<file path="config.mk">
export PLATFORM = ihp-sg13g2
export DESIGN_NAME = mat_op_seq
export DESIGN_NICKNAME = d
export VERILOG_FILES = /design/src/rtl/mat_op_seq.sv
export SDC_FILE = /design/constraint.sdc
export NUM_CORES = 1
export LEC_CHECK = 0
export BUFFER_PORTS_ARGS = -buffer_cell sg13g2_buf_2
export CAP_MARGIN = 20
export CORE_MARGIN = 25
export CORE_UTILIZATION = 45
export CTS_BUF_LIST = sg13g2_buf_8 sg13g2_buf_16
export CTS_CLUSTER_DIAMETER = 50
export DETAILED_ROUTE_END_ITERATION = 7
export PLACE_DENSITY = 0.68
export SYNTH_ARGS = -nofsm -noshare
export SYNTH_HDL_FRONTEND = slang
export SYNTH_SLANG_ARGS = --single-unit
</file>
<file path="constraint.sdc">
create_clock -name clk -period 7.81 [get_ports clk]
set_input_delay 1.562 -clock clk [delete_from_list [all_inputs] [get_ports clk]]
set_output_delay 1.562 -clock clk [all_outputs]
set_load 0.02 [all_outputs]
</file>
<file path="src/rtl/mat_op_seq.sv">
// Matrix operation sequencer: validates dimensions, then walks operands element by
// element through the store read ports and writes each result element in row-major order.
module mat_op_seq #(
    parameter int DATA_W  = 8,
    parameter int MAX_DIM = 5,
    parameter int DIM_W   = 3,
    parameter int ADDR_W  = 5,
    parameter int ACC_W   = 19
) (
    input  logic              clk,
    input  logic              rst_n,
    input  logic              start_op,
    input  logic [2:0]        op_sel,
    input  logic [DIM_W-1:0]  a_rows,
    input  logic [DIM_W-1:0]  a_cols,
    input  logic [DIM_W-1:0]  b_rows,
    input  logic [DIM_W-1:0]  b_cols,
    input  logic [DATA_W-1:0] scalar,
    input  logic [DATA_W-1:0] a_rdata,
    input  logic [DATA_W-1:0] b_rdata,
    output logic              rd_en,
    output logic [ADDR_W-1:0] a_addr,
    output logic [ADDR_W-1:0] b_addr,
    output logic              r_we,
    output logic [ADDR_W-1:0] r_addr,
    output logic [ACC_W-1:0]  r_wdata,
    output logic [DIM_W-1:0]  r_rows,
    output logic [DIM_W-1:0]  r_cols,
    output logic              busy,
    output logic              done,
    output logic              error_flag
);

    typedef enum logic [2:0] {
        S_IDLE, S_CHECK, S_READ, S_ACC, S_WRITE, S_DONE, S_ERR
    } state_t;

    localparam logic [2:0]       OP_ADD    = 3'd0;
    localparam logic [2:0]       OP_SCALE  = 3'd1;
    localparam logic [2:0]       OP_TRANS  = 3'd2;
    localparam logic [2:0]       OP_MMUL   = 3'd3;
    localparam logic [DIM_W-1:0] MAX_DIM_C = DIM_W'(MAX_DIM);
    localparam logic [DIM_W-1:0] ONE       = DIM_W'(1);

    state_t              state_q, state_d;
    logic [2:0]          op_q, op_d;
    logic [DIM_W-1:0]    ar_q, ar_d, ac_q, ac_d, br_q, br_d, bc_q, bc_d;
    logic [DATA_W-1:0]   scalar_q, scalar_d;
    logic [DIM_W-1:0]    i_q, i_d, j_q, j_d, k_q, k_d;
    logic [ACC_W-1:0]    acc_q, acc_d;
    logic                rd_en_q, r_we_q, done_q, err_q;
    logic [ADDR_W-1:0]   a_addr_q, a_addr_d, b_addr_q, b_addr_d, r_addr_q, r_addr_d;
    logic [ACC_W-1:0]    r_wdata_q, r_wdata_d;
    logic [DIM_W-1:0]    r_rows_q, r_rows_d, r_cols_q, r_cols_d;
    logic [DIM_W-1:0]    rows_c, cols_c;
    logic                bad, last;

    function automatic logic dim_bad(input logic [DIM_W-1:0] d);
        return (d == '0) || (d > MAX_DIM_C);
    endfunction

    // Row-major linear address: row * stride + col.
    function automatic logic [ADDR_W-1:0] lin(input logic [DIM_W-1:0] row,
                                              input logic [DIM_W-1:0] stride,
                                              input logic [DIM_W-1:0] col);
        return ADDR_W'(row) * ADDR_W'(stride) + ADDR_W'(col);
    endfunction

    always_comb begin
        state_d   = state_q;
        op_d      = op_q;
        ar_d      = ar_q;
        ac_d      = ac_q;
        br_d      = br_q;
        bc_d      = bc_q;
        scalar_d  = scalar_q;
        i_d       = i_q;
        j_d       = j_q;
        k_d       = k_q;
        acc_d     = acc_q;
        a_addr_d  = a_addr_q;
        b_addr_d  = b_addr_q;
        r_addr_d  = r_addr_q;
        r_wdata_d = r_wdata_q;
        r_rows_d  = r_rows_q;
        r_cols_d  = r_cols_q;
        rows_c    = ar_q;
        cols_c    = ac_q;
        bad       = 1'b0;
        last      = 1'b0;

        case (state_q)
            S_IDLE: begin
                if (start_op) begin
                    op_d     = op_sel;
                    ar_d     = a_rows;
                    ac_d     = a_cols;
                    br_d     = b_rows;
                    bc_d     = b_cols;
                    scalar_d = scalar;
                    state_d  = S_CHECK;
                end
            end
            S_CHECK: begin
                bad = dim_bad(ar_q) || dim_bad(ac_q);
                case (op_q)
                    OP_ADD:   bad = bad || (ar_q != br_q) || (ac_q != bc_q);
                    OP_SCALE: ;
                    OP_TRANS: begin
                        rows_c = ac_q;
                        cols_c = ar_q;
                    end
                    OP_MMUL: begin
                        bad    = bad || dim_bad(br_q) || dim_bad(bc_q) || (ac_q != br_q);
                        cols_c = bc_q;
                    end
                    default:  bad = 1'b1;
                endcase
                if (bad) begin
                    state_d = S_ERR;
                end else begin
                    r_rows_d = rows_c;
                    r_cols_d = cols_c;
                    i_d      = '0;
                    j_d      = '0;
                    k_d      = '0;
                    acc_d    = '0;
                    state_d  = S_READ;
                end
            end
            S_READ: state_d = S_ACC;
            S_ACC: begin
                state_d = S_WRITE;
                case (op_q)
                    OP_ADD:   acc_d = ACC_W'(a_rdata) + ACC_W'(b_rdata);
                    OP_SCALE: acc_d = ACC_W'(a_rdata) * ACC_W'(scalar_q);
                    OP_TRANS: acc_d = ACC_W'(a_rdata);
                    default: begin
                        acc_d = acc_q + ACC_W'(a_rdata) * ACC_W'(b_rdata);
                        if (k_q < ac_q - ONE) begin
                            k_d     = k_q + ONE;
                            state_d = S_READ;
                        end
                    end
                endcase
            end
            S_WRITE: begin
                acc_d = '0;
                k_d   = '0;
                last  = (i_q == r_rows_q - ONE) && (j_q == r_cols_q - ONE);
                if (j_q < r_cols_q - ONE) begin
                    j_d = j_q + ONE;
                end else begin
                    j_d = '0;
                    i_d = i_q + ONE;
                end
                state_d = last ? S_DONE : S_READ;
            end
            S_DONE:  state_d = S_IDLE;
            S_ERR:   state_d = S_IDLE;
            default: state_d = S_IDLE;
        endcase

        // Addresses are prepared one cycle ahead so they are registered alongside rd_en.
        if (state_d == S_READ) begin
            case (op_q)
                OP_TRANS: a_addr_d = lin(j_d, ac_q, i_d);
                OP_MMUL: begin
                    a_addr_d = lin(i_d, ac_q, k_d);
                    b_addr_d = lin(k_d, bc_q, j_d);
                end
                default: begin
                    a_addr_d = lin(i_d, ac_q, j_d);
                    b_addr_d = lin(i_d, ac_q, j_d);
                end
            endcase
        end
        if (state_d == S_WRITE) begin
            r_addr_d  = lin(i_q, r_cols_q, j_q);
            r_wdata_d = acc_d;
        end
    end

    always_ff @(posedge clk or negedge rst_n) begin
        if (!rst_n) begin
            state_q   <= S_IDLE;
            op_q      <= '0;
            ar_q      <= '0;
            ac_q      <= '0;
            br_q      <= '0;
            bc_q      <= '0;
            scalar_q  <= '0;
            i_q       <= '0;
            j_q       <= '0;
            k_q       <= '0;
            acc_q     <= '0;
            rd_en_q   <= 1'b0;
            r_we_q    <= 1'b0;
            done_q    <= 1'b0;
            err_q     <= 1'b0;
            a_addr_q  <= '0;
            b_addr_q  <= '0;
            r_addr_q  <= '0;
            r_wdata_q <= '0;
            r_rows_q  <= '0;
            r_cols_q  <= '0;
        end else begin
            state_q   <= state_d;
            op_q      <= op_d;
            ar_q      <= ar_d;
            ac_q      <= ac_d;
            br_q      <= br_d;
            bc_q      <= bc_d;
            scalar_q  <= scalar_d;
            i_q       <= i_d;
            j_q       <= j_d;
            k_q       <= k_d;
            acc_q     <= acc_d;
            rd_en_q   <= (state_d == S_READ);
            r_we_q    <= (state_d == S_WRITE);
            done_q    <= (state_d == S_DONE);
            err_q     <= (state_d == S_ERR);
            a_addr_q  <= a_addr_d;
            b_addr_q  <= b_addr_d;
            r_addr_q  <= r_addr_d;
            r_wdata_q <= r_wdata_d;
            r_rows_q  <= r_rows_d;
            r_cols_q  <= r_cols_d;
        end
    end

    assign rd_en      = rd_en_q;
    assign a_addr     = a_addr_q;
    assign b_addr     = b_addr_q;
    assign r_we       = r_we_q;
    assign r_addr     = r_addr_q;
    assign r_wdata    = r_wdata_q;
    assign r_rows     = r_rows_q;
    assign r_cols     = r_cols_q;
    assign busy       = (state_q == S_CHECK) || (state_q == S_READ) ||
                        (state_q == S_ACC)   || (state_q == S_WRITE);
    assign done       = done_q;
    assign error_flag = err_q;

endmodule

</file>
==> summary.md, run 1 <==
| Metric | Value |
|---|---|
| Rows | 60 |
| Initial antenna violation count | 0 |
| CTS tree | built |
| Cell taking the most area after synthesis | dfrbpq_1 |
| Die width | 281 um |
| Sw Pwr | 2.35 mW |
| Maximum VDD drop | 0.00454 V |
| Post-Syn Area per Cell | 12.0 um2 |
| Final Power | 4.98 mW |
| Failing checks | fanout limit |
| I/O Buffers | 86 |
| First-pass GRT wire length | 83.1 mm |
| Setup TNS | 0 ns |
| Tcrit/Tclk final | 0.584 |
| RSZ-0062 raised after global routing | false |
| # resized after CTS | 0 |
| Worst hold path class | reg2reg |
| Final #Nets | 2070 |
| Layout cell share with drive strength beyond 1 | 0.0593 |
| Gate power share | 0.679 |
| # setup viols final | 0 |
| Max frequency | 219 MHz |
| Area fraction of the dominant cell type after synthesis | 0.200 |
| R2R depth | 18 |
| Leak | 1830 nW |
| Area Overhead vs Synth | 1.95% |
| Post-place setup slack | 3.04 ns |
| RD Place Congestion | 0.484 |
| Synth area leaders | dfrbpq_1 (20%), xnor2_1 (13%), o21ai_1 (7.8%), nand2_1 (7.6%), a21oi_1 (5.3%) |
| WL/cell | 25.7 um |
| Crit. Startpoint | a_rdata[1] |
| Post-CTS Hold Buffers | 0 |
| Drt via density | 6.65 |
| HP Start | r_addr[2] |
| Pint | 2.62 mW |
| Max-cap violations | 0 |
| Tapcells | 0 |
| Post-CTS setup buffers | 0 |
| Final Cell Area | 24400 um2 |
| Synth Register Bits | 98 |
| Final WL | 52.3 mm |
| Post-Syn Instances | 2006 |
| Worst endpoint required time | 7.99 ns |
| Vias in the first global route | 13000 |
| Core area | 52100 um2 |
| Crit path kind | in2reg |
| Critical path capture point type | flip-flop |
| Die Ht | 281 um |
| Sequential element share of the synthesized area | 0.200 |
| Die area | 78900 um2 |
| Syn nets | 2048 |
| Largest fanout on the critical path | 8 |
| Gr usage total | 0.0852 |
| Tmin final | 4.56 ns |
| Starting DRT DRC Count | 1024 |
| Hold EP | r_addr[2] |
| Status | complete, but fails checks |
| Mapped cell area | 24000 um2 |
| P per Cell Area | 204 nW/um2 |
| Root buf cell | buf_8 |
| Final hold violation count | 0 |
| CP arrival | 4.74 ns |
| WHS Path Cells | 2 |
| Worst R2R End | b_addr[4] |
| Clock transition at path regs | 0.03 ns |
| Via count | 13600 |
| Pin count of the biggest net entering global routing | 17 |
| Clk Latency, worst-skew pair | 0.31 ns |
| Reg2reg start | ac_q[0] |
| Diode count | 0 |
| Yosys Warn Count | 1 |
| Unique masters post-synth | 36 |
| R2R Setup Slk | 4.59 ns |
| Setup slack after layout | 3.25 ns |
| Congestion Overflow GR | 0 |
| Clock skew | 0.0170 ns |
| Maximum root-to-sink buffer count | 2 |
| Initial Util | 0.460 |
| Drt pass-1 iters | 5 |
| Slew Limit Fails | 0 |
| Flop pwr share | 0.224 |
| Post-Place Cell Area | 23600 um2 |
| Sw frac | 0.473 |
| Startpoint class of the critical path | primary input |
| Max-fanout violation count | 1 |
| Worst rel slew slack | 0.811 |
| Worst Max-Slew Pin Slew | 0.473 ns |
| Detail Route Antenna Nets | 0 |
| Num CTS Buffers | 17 |
| Clock network power share | 0.097 |
| Ports | 87 |
| H-tree level count | 4 |
| Remaining DRCs | 0 |
| Clock Sink Count | 98 |
| Detailed Place HPWL | 42.6 mm |
[area by class of cell]
| class | count | area, um2 |
|---|---|---|
| Fill cell | 3227 | 27700 |
| Multi-Input combinational cell | 1590 | 16500 |
| Sequential cell | 98 | 4800 |
| Timing Repair Buffer | 235 | 1860 |
| Clock buffer | 17 | 749 |
| Inverter | 86 | 477 |
| Clock inverter | 14 | 76.2 |
[placed cells by master, fill, tap and decap left out, drive strengths merged]
cell	synthesis	layout
or3	5	5
nand3	68	68
inv	86	100
a221oi	43	43
buf	232	252
nand2	254	254
xor2	69	69
nand4	32	32
nand2b	34	34
and3	16	16
or4	3	3
a21oi	141	141
and4	7	7
a22oi	68	68
dfrbpq	98	98
and2	51	51
xnor2	208	208
nor3	38	38
nand3b	8	8
a21o	45	45
nor4	17	17
o21ai	206	206
nor2b	30	30
or2	33	33
nor2	164	164
mux2	50	50
[critical path, cell delays in order]
cell      delay [ns]
buf_2           0.10
buf_1           0.18
buf_1           0.20
buf_1           0.20
a22oi_1         0.15
or4_1           0.21
nand3_1         0.06
xor2_1          0.16
a22oi_1         0.20
o21ai_1         0.14
a21oi_1         0.12
nor4_1          0.22
nor3_2          0.12
a21o_1          0.18
a221oi_1        0.19
o21ai_1         0.16
and3_2          0.15
o21ai_1         0.19
nand3_1         0.14
a22oi_1         0.10
[power by group through the flow]
stage	Sequential, mW	Clock (mW)	Combinational [mW]
after floorplan	1.06	0	2.78
after global placement	1.12	0	3.30
after detailed placement	1.12	0	3.35
after CTS	1.12	0.493	3.38
after global routing	1.14	0.510	3.75
final	1.11	0.483	3.38
[cell families after synthesis]
kind of cell / synth area share
flops: 0.200
mux: 0.0378
xor+xnor: 0.168
simple gates: 0.269
buf+inv: 0.112
compound gates: 0.213
[through the flow]
stage | util | hold slack, ns | instances
after floorplan | - | 0.272 | 2006
after global placement | 0.453 | 0.275 | 2009
after detailed placement | 0.453 | 0.276 | 2009
after CTS | 0.469 | 0.286 | 2040
after global routing | 0.469 | 0.299 | 2040
final | 0.469 | 0.281 | 2040
[worst max-delay path by stage]
stage                             end  slack [ns]  cells past startpoint
after floorplan           r_wdata[18]        3.92                     21
after global placement    r_wdata[16]        3.17                     20
after detailed placement    acc_q[16]        3.04                     20
after CTS                   acc_q[16]        3.34                     20
after global routing        acc_q[16]        3.07                     20
final                       acc_q[16]        3.25                     20
[cell usage after synthesis]
cell type    n
a21o_1      44
a21o_2       1
a21oi_1    139
a21oi_2      2
a221oi_1    43
a22oi_1     68
and2_1      51
and3_1      15
and3_2       1
and4_1       7
buf_1      133
buf_2       62
buf_4       20
buf_8       17
dfrbpq_1    98
inv_1       81
inv_2        5
mux2_1      50
nand2_1    251
nand2_2      3
nand2b_1    34
nand3_1     68
nand3b_1     8
nand4_1     32
nor2_1     164
nor2b_1     30
nor3_1      35
nor3_2       3
nor4_1      14
nor4_2       3
o21ai_1    206
or2_1       33
or3_1        5
or4_1        3
xnor2_1    208
xor2_1      69
[per-layer routing]
layer | vias to the layer above | GRT usage | routed length, um | share of wire
Metal2 | 6264 | 0.214 | 27000 | 0.52
Metal1 | 6863 | - | - | -
Metal3 | 444 | 0.134 | 22900 | 0.44
Metal4 | 4 | 0.00101 | 2400 | 0.046
Metal5 | - | 0 | 5 | 0.000096
[state kept, by name, indices dropped and copies added, names as in the netlist, 5 cells and up]
| signal | cells |
|---|---|
| r_addr | 5 |
| b_addr | 5 |
| r_wdata | 19 |
| scalar_q | 8 |
| acc_q | 19 |
| a_addr | 5 |
Note: power is estimated with default switching activity, not from simulation.
==> run 2: changes to the inputs <==
--- a/config.mk
+++ b/config.mk
@@ -5,6 +5,7 @@
 export SDC_FILE = /design/constraint.sdc
 export NUM_CORES = 1
 export LEC_CHECK = 0
+export ABC_AREA = 1
 export BUFFER_PORTS_ARGS = -buffer_cell sg13g2_buf_2
 export CAP_MARGIN = 20
 export CORE_MARGIN = 25
@@ -12,7 +13,7 @@
 export CTS_BUF_LIST = sg13g2_buf_8 sg13g2_buf_16
 export CTS_CLUSTER_DIAMETER = 50
 export DETAILED_ROUTE_END_ITERATION = 7
-export PLACE_DENSITY = 0.68
+export PLACE_DENSITY = 0.71
 export SYNTH_ARGS = -nofsm -noshare
 export SYNTH_HDL_FRONTEND = slang
 export SYNTH_SLANG_ARGS = --single-unit
==> constraint.sdc (replaced) <==
create_clock -name clk -period 3.8 [get_ports clk]
set_input_delay 0.76 -clock clk [delete_from_list [all_inputs] [get_ports clk]]
set_output_delay 0.76 -clock clk [all_outputs]
set_load 0.02 [all_outputs]
==> run 2 against run 1 <==
Compared with the run above: the run still ends with fanout limit unresolved; clock power is 100% higher; first-iteration DRC count shrank 43%; area after synthesis decreased by 15%; largest power group unchanged; core utilization increased by 1.3 points; combinational power rose by 53%; routed wire length shrank 25%; sequential power up 100%; sequential share of layout area is 3.0 points higher; count of clock-buffer cells in the layout stayed put; worst hold slack gained 0.014 ns; register-to-register slack worse by 4.1 ns.
==> summary.md, run 2 <==
| Metric | Value |
|---|---|
| Status | complete, but fails checks |
| Failing checks | fanout limit |
| Leak | 1520 nW (-17%) |
| Drt via density | 5.75 (-14%) |
| WHS Path Cells | 2 (unchanged) |
| Final Cell Area | 21200 um2 (-13%) |
| Vias in the first global route | 10300 (-21%) |
| Synth area leaders | dfrbpq_1 (24%), nand2_1 (11%), xnor2_1 (10%), xor2_1 (6.9%), nor2_1 (6.0%) |
| WL/cell | 21.5 um (-16%) |
| Die width | 263 um (-6.3%) |
| Tcrit/Tclk final | 0.873 |
| Top routing layer in use | Metal4 |
| Num CTS Buffers | 17 (unchanged) |
| Ports | 87 (unchanged) |
| Gr usage total | 0.0759 (-0.00924) |
| Clock network power share | 0.116 (+0.019) |
| Metal4 wire len | 1.47 mm (-39%) |
| Mapped cell area | 20400 um2 (-15%) |
| CP arrival | 3.50 ns (-1.24 ns) |
| Clock skew | 0.0135 ns (-0.00354 ns) |
| # resized after CTS | 0 (unchanged) |
| Tmin final | 3.32 ns |
| Clock transition at path regs | 0.03 ns (about the same) |
| Critical path depth | 32 (+60%) |
| Final WL | 39.4 mm (-25%) |
| Synth Register Bits | 98 (unchanged) |
| Post-synth top cells | nand2_1 (314), inv_1 (206), nor2_1 (170) |
| Largest fanout on the critical path | 7 (-1) |
| Startpoint class of the critical path | primary input |
| Post-Syn Instances | 1730 (-14%) |
| CTS tree | built |
| Worst endpoint required time | 3.99 ns (-4.00 ns) |
| Final Power | 8.39 mW (+69%) |
| Initial antenna violation count | 0 (unchanged) |
| Max frequency | 301 MHz |
| Core area | 44100 um2 (-15%) |
| Die Ht | 263 um (-6.3%) |
| Most numerous cell in the Yosys netlist | nand2_1 |
| CP max-delay cell | o21ai_1 |
| Tapcells | 0 (unchanged) |
| RD Place Congestion | 0.497 (+2.6%) |
| Leading cell types in the layout, fill and taps excluded | nand2_1 (314), inv_1 (220), nor2_1 (170) |
| Delay-heaviest family, CP | simple AND/OR/NAND/NOR gates |
| Gate power share | 0.616 (-0.063) |
| Wire length on Metal3 | 17.1 mm (-25%) |
| Primary FF master, synth | dfrbpq_1 |
| Remaining DRCs | 0 (unchanged) |
| Slowest stage delay, CP | 0.21 ns (about the same) |
| Metal2 wire length | 20.9 mm (-23%) |
| Area Overhead vs Synth | 4.03% |
| Sw Pwr | 3.65 mW (+55%) |
| Sw frac | 0.435 (-0.0381) |
| Reg2reg start | ac_q[2] |
| Crit path kind | in2reg |
| HP Start | r_wdata[18] |
| Post-CTS setup buffers | 0 (unchanged) |
| WP buf/inv | 4 (unchanged) |
| Maximum VDD drop | 0.00886 V (+95%) |
| Pin count of the biggest net entering global routing | 17 (unchanged) |
| Detailed Place HPWL | 33.3 mm (-22%) |
| Die area | 69200 um2 (-12%) |
| Setup TNS | 0 ns (unchanged) |
| Utilization after layout | 0.482 (+0.0131) |
| Sequential element share of the synthesized area | 0.235 (+0.0348) |
| Unique masters post-synth | 34 (-5.6%) |
| Hold EP | r_wdata[18] |
| Via count | 10500 (-22%) |
| Maximum root-to-sink buffer count | 2 (unchanged) |
| Congestion Overflow GR | 0 (unchanged) |
| First-pass GRT wire length | 63.3 mm (-24%) |
| Pint | 4.74 mW (+81%) |
| Starting DRT DRC Count | 583 (-43%) |
| Drt pass-1 iters | 5 (unchanged) |
| Worst rel slew slack | 0.780 (-0.0314) |
| Clock Sink Count | 98 (unchanged) |
| Worst Max-Slew Pin Slew | 0.552 ns (+0.0788 ns) |
| Yosys Warn Count | 1 (unchanged) |
| P per Cell Area | 395 nW/um2 (+94%) |
| Cell taking the most area after synthesis | dfrbpq_1 |
| Post-CTS Hold Buffers | 0 (unchanged) |
| R2R depth | 24 (+6) |
| Post-Place Cell Area | 20400 um2 (-14%) |
| Critical path capture point type | flip-flop |
| Root buf cell | buf_8 |
| # setup viols final | 0 (unchanged) |
| Syn nets | 1772 (-13%) |
| Area fraction of the dominant cell type after synthesis | 0.235 (+0.0348) |
| Final hold violation count | 0 (unchanged) |
| I/O Buffers | 86 (unchanged) |
| Most common cell after layout, fill and taps aside | nand2_1 |
| Worst hold path class | reg2reg |
| Slew Limit Fails | 0 (unchanged) |
| Clk Latency, worst-skew pair | 0.31 ns (about the same) |
| H-tree level count | 4 (unchanged) |
| Post-Syn Area per Cell | 11.8 um2 (-1.2%) |
| Initial Util | 0.463 (+0.00335) |
| Final #Nets | 1861 (-10%) |
| Max-fanout violation count | 1 (unchanged) |
| Max-cap violations | 0 (unchanged) |
| Detail Route Antenna Nets | 0 (unchanged) |
| Diode count | 0 (unchanged) |
| R2R Setup Slk | 0.52 ns (-4.07 ns) |
| Flop pwr share | 0.268 (+0.044) |
| Layout cell share with drive strength beyond 1 | 0.104 (+0.0450) |
| Rows | 55 (-8.3%) |
| Crit-path most repeated cell | nand2_2 |
| Worst R2R End | b_addr[4] |
| RSZ-0062 raised after global routing | false |
-- run 2: layout make-up --
| class | count | area (um2) |
|---|---|---|
| fill | 2752 | 22900 |
| inverter | 217 | 1210 |
| timing repair buffer | 159 | 1320 |
| clock buffer | 17 | 749 |
| clock inverter | 14 | 76.2 |
| sequential | 98 | 4800 |
| multi-input combinational | 1326 | 13100 |
-- run 2: cells by family after synthesis --
logic type                synth area share
and+or+nand+nor                      0.316
buffers and inverters                0.124
AOI/OAI and AO/OA                    0.134
xor gates and xnor gates             0.169
DFF                                  0.235
muxes                               0.0222
-- run 2: power groups by stage --
stage / logic [mW] / registers [mW] / clock network, mW
global placement: 5.03 / 2.25 / 0
floorplan: 4.30 / 2.23 / 0
CTS: 5.17 / 2.25 / 0.984
global route: 5.75 / 2.29 / 1.03
finish: 5.17 / 2.25 / 0.972
detailed placement: 5.14 / 2.26 / 0
-- run 2: metrics by stage --
stage	setup slack (ns)	hold slack (ns)	cells
2_1_floorplan	0.697	0.295	1730
3_3_place_gp	0.283	0.282	1800
3_5_place_dp	0.197	0.288	1800
4_1_cts	0.525	0.300	1831
5_1_grt	0.197	0.318	1831
6_report	0.483	0.296	1831
-- run 2: worst max-delay path by stage --
stage	to	from	slack (ns)
6_report	r_wdata[15]	a_rdata[2]	0.48
5_1_grt	r_wdata[17]	a_rdata[1]	0.20
4_1_cts	r_wdata[15]	a_rdata[2]	0.53
3_5_place_dp	r_wdata[18]	a_rdata[1]	0.20
3_3_place_gp	r_wdata[17]	a_rdata[1]	0.28
2_1_floorplan	r_wdata[18]	a_rdata[2]	0.70
-- run 2: tightest hold or removal path, stage by stage, from the launching register on --
cell	delay, ns
dfrbpq_1	0.18
nand2_1	0.04
nand2_1	0.04
-- run 2: per-layer routing --
metal,vias up,track usage
Metal3,224,0.119
Metal2,4592,0.190
Metal5,-,0
Metal4,0,0.00250
Metal1,5716,-
